## src/rtl/fifo_pkg.sv

```systemverilog
// Shared defaults and pointer sizing for the synchronous FIFO.
package fifo_pkg;

  localparam int DEF_DEPTH      = 8;
  localparam int DEF_DATA_WIDTH = 8;

  // Address bits plus one wrap bit to tell full from empty.
  function automatic int ptr_width(input int depth);
    return $clog2(depth) + 1;
  endfunction

endpackage

```

## src/rtl/fifo_mem.sv

```systemverilog
// DEPTH x DATA_WIDTH register array: one write port and one registered read port.
module fifo_mem
  import fifo_pkg::*;
#(
  parameter int DEPTH      = DEF_DEPTH,
  parameter int DATA_WIDTH = DEF_DATA_WIDTH,
  parameter int AW         = $clog2(DEPTH)
) (
  input  logic                  clk,
  input  logic                  rst_i,
  input  logic                  we_i,
  input  logic [AW-1:0]         waddr_i,
  input  logic [DATA_WIDTH-1:0] wdata_i,
  input  logic                  re_i,
  input  logic [AW-1:0]         raddr_i,
  output logic [DATA_WIDTH-1:0] rdata_o
);

  logic [DATA_WIDTH-1:0] mem_q [DEPTH];
  logic [DATA_WIDTH-1:0] rdata_q;

  // Storage is deliberately left out of reset.
  always_ff @(posedge clk) begin
    if (we_i) begin
      mem_q[waddr_i] <= wdata_i;
    end
  end

  always_ff @(posedge clk) begin
    if (rst_i) begin
      rdata_q <= '0;
    end else if (re_i) begin
      rdata_q <= mem_q[raddr_i];
    end
  end

  assign rdata_o = rdata_q;

endmodule

```

## src/rtl/synchronous_fifo.sv

```systemverilog
// Single-clock FIFO: wrap-bit pointers, combinational flags, one-cycle registered read.
module synchronous_fifo
  import fifo_pkg::*;
#(
  parameter int DEPTH      = DEF_DEPTH,
  parameter int DATA_WIDTH = DEF_DATA_WIDTH
) (
  input  logic                  clk,
  input  logic                  rst_n,
  input  logic                  w_en,
  input  logic                  r_en,
  input  logic [DATA_WIDTH-1:0] data_in,
  output logic [DATA_WIDTH-1:0] data_out,
  output logic                  full,
  output logic                  empty
);

  localparam int PTR_W = ptr_width(DEPTH);
  localparam int AW    = PTR_W - 1;

  logic [PTR_W-1:0] wr_ptr_q, wr_ptr_d;
  logic [PTR_W-1:0] rd_ptr_q, rd_ptr_d;
  logic             wr_acc, rd_acc;

  // Same slot with differing wrap bits means the writer is a full lap ahead.
  assign empty = (wr_ptr_q == rd_ptr_q);
  assign full  = (wr_ptr_q[AW-1:0] == rd_ptr_q[AW-1:0]) &&
                 (wr_ptr_q[AW] != rd_ptr_q[AW]);

  assign wr_acc = w_en && !full;
  assign rd_acc = r_en && !empty;

  always_comb begin
    wr_ptr_d = wr_ptr_q;
    rd_ptr_d = rd_ptr_q;
    if (wr_acc) wr_ptr_d = wr_ptr_q + PTR_W'(1);
    if (rd_acc) rd_ptr_d = rd_ptr_q + PTR_W'(1);
  end

  always_ff @(posedge clk) begin
    if (rst_n) begin
      wr_ptr_q <= '0;
      rd_ptr_q <= '0;
    end else begin
      wr_ptr_q <= wr_ptr_d;
      rd_ptr_q <= rd_ptr_d;
    end
  end

  fifo_mem #(
    .DEPTH      (DEPTH),
    .DATA_WIDTH (DATA_WIDTH),
    .AW         (AW)
  ) u_mem (
    .clk     (clk),
    .rst_i   (rst_n),
    .we_i    (wr_acc && !rst_n),
    .waddr_i (wr_ptr_q[AW-1:0]),
    .wdata_i (data_in),
    .re_i    (rd_acc),
    .raddr_i (rd_ptr_q[AW-1:0]),
    .rdata_o (data_out)
  );

endmodule

```

## config.mk

```make
export PLATFORM = asap7
export DESIGN_NAME = synchronous_fifo
export DESIGN_NICKNAME = d
export VERILOG_FILES = /design/src/rtl/fifo_pkg.sv /design/src/rtl/fifo_mem.sv /design/src/rtl/synchronous_fifo.sv
export SDC_FILE = /design/constraint.sdc
export NUM_CORES = 1
export LEC_CHECK = 0
export ABC_AREA = 1
export BUFFER_PORTS_ARGS = -buffer_cell BUFx4_ASAP7_75t_R
export CORE_MARGIN = 1
export CORE_UTILIZATION = 47
export CORNER = TC
export CTS_BUF_LIST = BUFx16f_ASAP7_75t_R
export CTS_CLUSTER_SIZE = 30
export DETAILED_ROUTE_END_ITERATION = 12
export PLACE_DENSITY = 0.75
export SLEW_MARGIN = 0
export SYNTH_ARGS = -nofsm -noshare
export SYNTH_HDL_FRONTEND = slang
export SYNTH_SLANG_ARGS = --single-unit
```

## constraint.sdc

```tcl
# times in ps, capacitances in fF
create_clock -name clk -period 350 [get_ports clk]
set_clock_uncertainty 5 [all_clocks]
set_input_delay 35 -clock clk [delete_from_list [all_inputs] [get_ports clk]]
set_output_delay 35 -clock clk [all_outputs]
set_load 3 [all_outputs]
```

# After elaboration in Yosys (flattened, before gate mapping)
# Memory sizes are Yosys's and may differ from the RTL's. A register that Yosys moved wholly into a read port is not among the register bits.
# Cells that the tools add are included.
totals:
  latchBits: 0
  input_bits: 12
  rom_bits: 0
  wordCells: 17
  n_memories: 1
  output_inout_bits: 10
  mem_bits_rw: 64
  register_bits: 8
classes:
  add_sub_neg: 2
  n_shift: 0
  div_mod_pow: 0
  bitwise_logic: 0
  multipliers: 0
  eq_ne: 3
  mux: 2
  n_lt_le_gt_ge: 0
  n_reduce_logical: 7
mem_list:
  columns: ["name", "depth", "word_bits", "read_ports", "rd_clocked_by_memory_dff", "write_ports", "line", "text"]
  rows:
  - ["u_mem.mem_q", 8, 8, 1, 1, 1, "fifo_mem.sv:19", "logic [DATA_WIDTH-1:0] mem_q [DEPTH];"]
op_table:
  columns: ["op", "n"]
  rows:
  - ["4-bit by 1-bit adder with 4-bit output (second input constant)", 2]
  - ["4-bit == test", 1]
  - ["1-bit logical AND", 4]
  - ["3-bit == test", 1]
  - ["1-bit zero test", 3]
  - ["1-bit 2-to-1 mux", 2]
  - ["1-bit inequality test", 1]

# Logic depth before layout (Yosys ltp)
# Gate-level depths: netlist of the first run.
depth:
  ltp_word: 7
  mapped_depth: 9

# Hierarchy
# A second synthesis of the first run with hierarchy kept.
hier_totals:
  cells_unflattened: 459
  hier_area_um2: 60.988
modules_own_cells:
  columns: ["module", "cells_each", "instances", "seq_area_each_um2", "area_per_inst_um2"]
  rows:
  - ["fifo_mem", 388, 1, 20.995, 51.846]
  - ["synchronous_fifo", 71, 1, 2.333, 9.142]

# Least setup slack after synthesis of the first run
# Ideal clock, no wire load.
synth_timing:
  path_type: "register to register"
  start: "register wr_ptr_q[1]"
  end: "memory u_mem.mem_q[1][6] (netlist bit)"
  required_time_ps: 324.6
  path_stages_with_launch: 10
  synth_period_minus_slack_ps: 290.1
  path_buffers: 3
  arrival_ps: 264.7
  setup_slack_ps: 59.9
  setup_ps: 20.4
  path_cell_list: "DFFHQNx1 BUFx4f XNOR2x1 NAND3x1 OAI21x1 BUFx6f NOR2x2 BUFx6f NAND3x1 NAND2x2"
synth_via:
  elab_chain_cells: 7
synth_lines:
  columns: ["item", "line", "text"]
  rows:
  - ["from (decl)", "synchronous_fifo.sv:21", "logic [PTR_W-1:0] wr_ptr_q, wr_ptr_d;"]
  - ["from (signal assigned)", "synchronous_fifo.sv:45", "wr_ptr_q <= wr_ptr_d;"]
  - ["3-bit == test", "synchronous_fifo.sv:27", "assign full = (wr_ptr_q[AW-1:0] == rd_ptr_q[AW-1:0]) &&"]
  - ["1-bit logical AND", "synchronous_fifo.sv:27", null]
  - ["1-bit zero test", "synchronous_fifo.sv:30", "assign wr_acc = w_en && !full;"]
  - ["1-bit logical AND", "synchronous_fifo.sv:30", null]
  - ["1-bit logical AND", "synchronous_fifo.sv:57", ".we_i (wr_acc && !rst_n),"]
  - ["1-bit 2-to-1 mux", "fifo_mem.sv:24", "if (we_i) begin"]
  - ["1-bit 2-to-1 mux (implied by the code)", "fifo_mem.sv:25", "mem_q[waddr_i] <= wdata_i;"]
  - ["to (decl)", "fifo_mem.sv:19", null]
# Several ways; a longest one is shown, not always the timed one.

# Final worst setup path of the first run
layout_timing:
  start: "register wr_ptr_q[2]"
  end: "memory u_mem.mem_q[5][2] (netlist bit)"
# The elaborated chain is that of the path after synthesis.

==> run metrics, run 1 <==
startpoint type of the worst setup path=flip-flop; Worst Reg2Reg Path Length in Cells=7; Tot GR Track Use=0.0812; Clock Sinks=80; Net Sw Frac=0.318; clock latency on the worst-skew pair=49 ps; CTS Hold Bufs=0; r2r setup slk=33 ps; core area=151 µm²; Setup CP Type=flip-flop to flip-flop; Die Ht=14.5 µm; Combinational Power Share=0.296; Setup Viol. Count Final=0; cell family with most CP delay=simple AND/OR/NAND/NOR gates; CP endpoint=u_mem.mem_q[5][2]; share of cells above drive strength 1=0.226; Worst R2R End=u_mem.mem_q[5][2]; number of global-route vias before repair=4,318; Max Fanout on Critical Path=16; CTS tree=done; HPWL after DPL=933 µm; vias per cell=6.77; Yosys top cell by area=DFFHQNx1; initial DRC count=96; internal power=0.661 mW; H-tree depth=3; largest net degree at the start of global routing=46; DRT M2 WL=542 µm; CP required=379 ps; drt drc=0; die area=210 µm²; CP dominant cell by count=NAND3x1; #FFs+latches synth=80; outcome=finished clean; critical path's largest stage delay=71 ps; power density cells=12,300 nW/µm²; Ys Warns=1; Seq/Total Area, Yosys=0.319; worst-margin pin slew=143 ps; CP max stage cell=DFFHQNx1; Slew HR=0.555; Core Util, Final=0.523; ant diodes=0; Fillers=731; antenna-violating nets left=0; RSZ-0062 raised after global routing=no; Critical path buffers and inverters=1; ys async rst share=0; synth top area cells=DFFHQNx1, NAND3x1, OAI21x1; reg2reg start=wr_ptr_q[2]; Routed WL per cell=1.97 µm; Crit. Startpoint=wr_ptr_q[2]; first-pass GRT wire length=2.15 mm; share of power burned in registers=0.373; most common cell in the netlist=INVx1; Hold Fails Final Rpt=0; M3 wire len=679 µm; total number of vias=4,587; CP Data Arrival Time=346 ps; Lkg Pwr=66.8 nW; Synth Area per Inst=0.127 µm²; Syn Nets=590; FMAX=3.15 GHz; period utilisation layout=0.907; Initial Util=0.485; clk root buf=BUFx16f; Layout area overhead=7.77%; critical path cell sequence=XNOR2x1 > NAND3x1 > OAI21x1 > BUFx3 > NOR2x2 > NAND3x1 > NAND2x2; Cells after Synth=578; top cells by instance count after synthesis=INVx1, DFFHQNx1, OAI21x1, NAND2x1, NAND3x1; area of the multi-input gates=41.9 µm²; FF+latch area=23.3 µm²; Mapped Area=73.2 µm²; crit end category=flip-flop; DRT Pass-1 Iters=4; Yosys top cell area share=0.319; min Tclk post-route=317 ps; row count=45; die width=14.5 µm; # resized after CTS=0; max-cap check violation count=0; Final Slew Violations=0; Num CTS Buffers=9; total gr overflow=0; DRT Wirelength=1.33 mm; M4 wire length=97 µm; clock-pin slew on the worst setup and hold paths=11 ps; Top Layer Used=M5; Buffers on Ports=21; Post-CTS Setup Repair Bufs=0; number of distinct library cells after synthesis=23; Sum Neg Setup Slack=0 ps; P_sw=0.309 mW; Worst path depth=7; worst vdd ir=4.20 mV; Clock power frac=0.330; fin nets=595; HP Class=input port to flip-flop; GP Congestion=0.538; predominant post-synthesis flop cell=DFFHQNx1; Longest Clk Path Bufs=2; I/O Pins=22
[worst min-delay path by stage]
| stage | slack [ps] | cells after the start | startpoint | to |
|---|---|---|---|---|
| finish | 12 | 2 | rst_n | rd_ptr_q[3] |
| global route | 13 | 2 | rst_n | rd_ptr_q[0] |
| CTS | 12 | 2 | rst_n | rd_ptr_q[3] |
| detailed placement | 57 | 3 | u_mem.mem_q[2][0] | u_mem.mem_q[2][0] |
| global placement | 56 | 3 | u_mem.mem_q[6][0] | u_mem.mem_q[6][0] |
| floorplan | 55 | 3 | u_mem.mem_q[6][0] | u_mem.mem_q[6][0] |
[metal layers]
layer | track usage | vias to the layer above
M6 | 0 | 0
M1 | - | 1835
M7 | 0 | -
M3 | 0.170 | 162
M4 | 0.0232 | 17
M2 | 0.186 | 2573
M5 | 0.0126 | 0
[kinds of logic (layout without fill, tap and decap cells)]
group	Yosys count	after routing	share of synthesized area
flip-flops	80	80	0.319
buffers and inverters	131	141	0.109
XOR/XNOR	8	8	0.0181
AND/OR/NAND/NOR	205	205	0.324
AO/OA/AOI/OAI	154	154	0.230
[worst reg2reg max path, stage by stage (launching register included)]
cell and delay (ps):
DFFHQNx1 71, XNOR2x1 36, NAND3x1 31, OAI21x1 15, BUFx3 34, NOR2x2 59
NAND3x1 36, NAND2x2 16
[layout by cell type, fill, tap and decap left out, drive strengths merged]
cell and instances:
AOI21 19, OA21 43, BUF 46, NAND3 65
OR3 1, XNOR2 3, OR2 2, DFFHQN 80
AND2 10, AND3 3, INV 95, XOR2 5
AO21 17, OAI21 75, NAND2 77, NOR2 47
[power by group through the flow]
stage | combinational, mW | clock [mW] | sequential, mW
after floorplan | 0.258 | 0 | 0.367
after global placement | 0.285 | 0 | 0.369
after detailed placement | 0.288 | 0 | 0.369
after CTS | 0.289 | 0.323 | 0.363
after global routing | 0.302 | 0.330 | 0.364
final | 0.287 | 0.320 | 0.362
[flip-flops by register name, summed over array words and instances (netlist names)]
register       flops
u_mem.mem_q       64
u_mem.rdata_o      8
rd_ptr_q           4
wr_ptr_q           4
[stage by stage]
stage          cell area (µm²)  hold WS [ps]  setup WS, ps  power (mW)  std cells
2_1_floorplan             73.2          55.1          59.9       0.625        578
3_3_place_gp              75.2          56.3          39.1       0.654        662
3_5_place_dp              75.2          56.6          33.4       0.657        662
4_1_cts                   78.8          11.6          37.2       0.974        678
5_1_grt                   78.8          12.8          26.0       0.996        678
6_report                  78.8          12.2          32.7       0.970        678
[layout make-up]
cell class	count	area share
multi-input combinational	367	0.531
tap	90	0.0333
timing repair buffer	36	0.0438
inverter	89	0.0497
clock inverter	6	0.00518
clock buffer	10	0.0407
sequential	80	0.296
Note: power is estimated with default switching activity, not from simulation.
==> inputs of run 2 (changes only) <==
--- a/config.mk
+++ b/config.mk
@@ -5,7 +5,6 @@
 export SDC_FILE = /design/constraint.sdc
 export NUM_CORES = 1
 export LEC_CHECK = 0
-export ABC_AREA = 1
 export BUFFER_PORTS_ARGS = -buffer_cell BUFx4_ASAP7_75t_R
 export CORE_MARGIN = 1
 export CORE_UTILIZATION = 47
==> run 2 against run 1 <==
The flow now finishes with violations (setup timing). Clock power decreased by 9.1%. Critical path depth fell by 3. Setup slack worse by 38 ps. Total power fell by 8.6%. Via count down 12%. Core utilization down 0.20 points. Cell area is 19% lower. Critical path type is now flip-flop to output pin. Largest power group unchanged. Highest routed layer unchanged.
==> run metrics, run 2 <==
Num CTS Buffers=9; Net Sw Frac=0.264; RSZ-0062 raised after global routing=no; failing checks=setup timing; Yosys top cell area share=0.396; design area=64.1 µm²; clock-pin slew on the worst setup and hold paths=11 ps; largest net degree at the start of global routing=68; total gr overflow=0; top cells by instance count after synthesis=DFFHQNx1, INVx1, OR3x1, OA21x2, OA211x2; Power, Total=0.887 mW; Final Slew Violations=0; Setup Viol. Count Final=1; drt drc=0; DRT Pass-1 Iters=4; ys async rst share=0; predominant post-synthesis flop cell=DFFHQNx1; CP Data Arrival Time=316 ps; Slew HR=0.349; Clock power frac=0.329; GP Congestion=0.535; Hold Fails Final Rpt=0; FMAX=2.81 GHz; number of distinct library cells after synthesis=31; Yosys top cell by area=DFFHQNx1; outcome=finished with violations; Synth Area per Inst=0.125 µm²; row count=41; number of global-route vias before repair=3,711; core area=123 µm²; Sum Neg Setup Slack=-5.70 ps; die width=13.2 µm; min Tclk post-route=356 ps; Buffers on Ports=21; Combinational Power Share=0.235; Longest Clk Path Bufs=2; hold path start=rst_n; power density cells=13,800 nW/µm²; period utilisation layout=1.02; total number of vias=4,022; internal power=0.653 mW; clock latency on the worst-skew pair=47 ps; first-pass GRT wire length=1.83 mm; Cells after Synth=470; fin nets=489; Lkg Pwr=59.3 nW; worst hold stages=3; Post-DP Area=60.8 µm²; Die Ht=13.2 µm; Syn Nets=482; worst vdd ir=8.73 mV; startpoint type of the worst setup path=flip-flop; #FFs+latches synth=80; I/O Pins=22; share of cells above drive strength 1=0.356; placed insts=548; initial DRC count=173; Core Util, Final=0.520; Post-CTS Setup Repair Bufs=0; DRT Wirelength=1.17 mm; clk root buf=BUFx16f; reg2reg start=wr_ptr_q[3]; Routed WL per cell=2.07 µm; Setup CP Type=flip-flop to output pin; most frequent cells in the layout=INVx1, DFFHQNx1, OR3x1; vias per cell=7.14; CTS tree=done; Max Fanout on Critical Path=60; Clock Sinks=80; ant diodes=0; Crit. Startpoint=wr_ptr_q[3]; Layout area overhead=8.87%; P_sw=0.234 mW; worst-margin pin slew=208 ps; max-cap check violation count=0; Tot GR Track Use=0.0831; Largest Register=u_mem.mem_q; share of power burned in registers=0.436; max reg flops=64; Seq/Total Area, Yosys=0.396; crit end category=output pin; antenna-violating nets left=0; Worst Reg2Reg Path Length in Cells=5; Ys Warns=1; CTS Hold Bufs=0; setup ws final=-5.70 ps; HP Class=input port to flip-flop; die area=174 µm²; H-tree depth=3; HPWL after DPL=777 µm; most common cell after layout, fill and taps aside=INVx1; Initial Util=0.478; Mapped Area=58.9 µm²; synth top area cells=DFFHQNx1, OR3x1, OA21x2; fin cells=563; CP required=310 ps
run 2: critical path: stages (launching register included):
cell      delay [ps]
DFFHQNx1          67
XNOR2x2           41
OR4x2             53
INVx8             27
BUFx4             51
run 2: area by class of cell:
class,instances,area [µm²]
Fill cell,627,59.0
Multi-Input combinational cell,275,28.5
Sequential cell,80,23.3
Inverter,82,3.73
Clock buffer,9,2.89
Timing Repair Buffer,29,2.84
Tap cell,82,2.39
Clock inverter,6,0.350
run 2: power groups by stage:
| stage | clock network (mW) | logic [mW] | registers (mW) |
|---|---|---|---|
| CTS | 0.293 | 0.208 | 0.387 |
| global route | 0.302 | 0.218 | 0.389 |
| finish | 0.291 | 0.208 | 0.387 |
| floorplan | 0 | 0.183 | 0.390 |
| global placement | 0 | 0.204 | 0.393 |
| detailed placement | 0 | 0.207 | 0.393 |
run 2: logic make-up after synthesis:
| group | Yosys count | synth area share |
|---|---|---|
| XOR/XNOR | 5 | 0.0139 |
| AO/OA/AOI/OAI | 122 | 0.238 |
| flip-flops | 80 | 0.396 |
| buffers and inverters | 115 | 0.119 |
| AND/OR/NAND/NOR | 148 | 0.233 |
run 2: metrics by stage:
step,hold slack (ps),setup slack [ps]
2_1_floorplan,48.5,83.8
3_3_place_gp,60.1,43.2
3_5_place_dp,60.5,39.6
4_1_cts,22.7,5.01
5_1_grt,22.5,0.205
6_report,24.6,-5.70
run 2: what timing repair did:
action	4_1_cts	5_1_grt
endpoints found under the setup margin	1	1
gates cloned	0	0
gates resized for setup	2	2
run 2: routing by layer:
layer / global-route usage / wire length [µm]
M2: 0.198 / 462
M3: 0.162 / 580
M4: 0.0258 / 103
M5: 0.0216 / 21
M6: 0 / 0
M7: 0 / 0
run 2: path summary, 6_finish.rpt:
check / to / slack (ps)
worst min register to register: u_mem.mem_q[1][2] / 61
worst max register to register: u_mem.mem_q[2][2] / 44
worst max-delay path: full / -6
worst min-delay path: rd_ptr_q[1] / 25
==> inputs of run 3 (changes only) <==
--- a/config.mk
+++ b/config.mk
@@ -5,7 +5,7 @@
 export SDC_FILE = /design/constraint.sdc
 export NUM_CORES = 1
 export LEC_CHECK = 0
-export BUFFER_PORTS_ARGS = -buffer_cell BUFx4_ASAP7_75t_R
+export BUFFER_PORTS_ARGS = -buffer_cell BUFx2_ASAP7_75t_R
 export CORE_MARGIN = 1
 export CORE_UTILIZATION = 47
 export CORNER = TC
==> run 3 against run 2 <==
The run now ends clean. First-iteration DRC count is 25% lower. Routed wire length is 2.7% lower. Sequential share of layout area hardly changed. Global-route usage is 0.20 points lower. Total power is 4.5% higher. Setup slack better by 22 ps. Flip-flop and latch count stayed put. Fmax is 6.5% higher. Critical path type unchanged.
==> run metrics, run 3 (synthesis gave the netlist of run 2 again) <==
fin cells=564; most common cell after layout, fill and taps aside=INVx1; placed insts=548; share of cells above drive strength 1=0.355; Buffers on Ports=21; power density cells=14,500 nW/µm²; Hold EP=rd_ptr_q[1]; worst hold stages=3; vias per cell=7.07; Setup CP Type=flip-flop to output pin; Max Fanout on Critical Path=60; clock latency on the worst-skew pair=48 ps; drt drc=0; Num CTS Buffers=9; Layout area overhead=8.82%; core area=123 µm²; Initial Util=0.478; period utilisation layout=0.955; clock-pin slew on the worst setup and hold paths=11 ps; min Tclk post-route=334 ps; GP Congestion=0.552; initial DRC count=130; Die Ht=13.2 µm; HP Class=input port to flip-flop; largest net degree at the start of global routing=68; Largest Register=u_mem.mem_q; first-pass GRT wire length=1.80 mm; most frequent cells in the layout=INVx1, DFFHQNx1, OR3x1; M3 wire len=561 µm; RSZ-0062 raised after global routing=no; worst vdd ir=8.62 mV; Routed WL per cell=2.01 µm; startpoint type of the worst setup path=flip-flop; hold path start=rst_n; Final Slew Violations=0; number of global-route vias before repair=3,565; max-cap check violation count=0; CP Data Arrival Time=294 ps; clk root buf=BUFx16f; HPWL after DPL=766 µm; Tot GR Track Use=0.0811; CP required=310 ps; DRT M2 WL=463 µm; Worst R2R End=rd_ptr_q[2]; total gr overflow=0; Lkg Pwr=58.8 nW; total number of vias=3,989; Clock Sinks=80; Sum Neg Setup Slack=0 ps; max reg flops=64; Slew HR=0.260; DRT Pass-1 Iters=3; die width=13.2 µm; fin nets=489; Hold Fails Final Rpt=0; reg2reg start=rd_ptr_q[0]; Worst Reg2Reg Path Length in Cells=5; CTS tree=done; H-tree depth=3; I/O Pins=22; row count=41; r2r setup slk=38 ps; M4 wire length=93 µm; Setup Viol. Count Final=0; FMAX=2.99 GHz; crit end category=output pin; antenna-violating nets left=0; outcome=finished clean; ant diodes=0; die area=174 µm²; worst-margin pin slew=237 ps; Longest Clk Path Bufs=2; DRT Wirelength=1.14 mm
## run 3: area by class of cell
type | count | area [µm²]
Fill cell | 621 | 59.1
Sequential cell | 80 | 23.3
Multi-Input combinational cell | 275 | 28.5
Inverter | 82 | 3.70
Clock inverter | 5 | 0.321
Tap cell | 82 | 2.39
Clock buffer | 11 | 3.53
Timing Repair Buffer | 29 | 2.23
## run 3: critical path: stages (launching register included)
cell      delay [ps]
DFFHQNx1          68
XNOR2x2           42
OR4x2             50
INVx6             39
BUFx2             40
## run 3: layer usage
layer	track usage	part of all wire	vias up
M7	0	0	-
M6	0	0	0
M5	0.0166	0.014	0
M4	0.0298	0.082	18
M3	0.159	0.49	195
M2	0.191	0.41	2177
M1	-	-	1599
## run 3: through the flow
stage               area (µm²)  power (mW)  hold WS, ps  utilization  setup WS [ps]
floorplan                 58.9       0.572         48.5            -           83.8
global placement          60.2       0.592         60.0        0.489           44.3
detailed placement        60.2       0.595         60.9        0.489           39.4
CTS                       64.0       0.929         22.6        0.520           7.61
global route              64.1       0.951         23.8        0.520           5.85
finish                    64.1       0.927         23.3        0.520           15.9
## run 3: worst max path at each step
stage	startpoint	to	slack (ps)	depth (start not counted)
floorplan	rd_ptr_q[2]	u_mem.rdata_o[0]	84	6
global placement	wr_ptr_q[3]	u_mem.mem_q[4][1]	44	5
detailed placement	wr_ptr_q[3]	u_mem.mem_q[2][5]	39	5
CTS	wr_ptr_q[3]	full	8	4
global route	wr_ptr_q[3]	full	6	4
finish	wr_ptr_q[3]	full	16	4
## run 3: what timing repair did
item                                    in CTS  in global routing
hold buffers                                 0                  0
endpoints found under the setup margin       1                  1
setup buffers                                0                  0
resized for setup                            1                  1
## run 3: power breakdown
part	total, mW	internal [mW]	switching, mW
clock	0.337	0.219	0.117
sequential	0.386	0.361	0.0258
combinational	0.204	0.108	0.0955
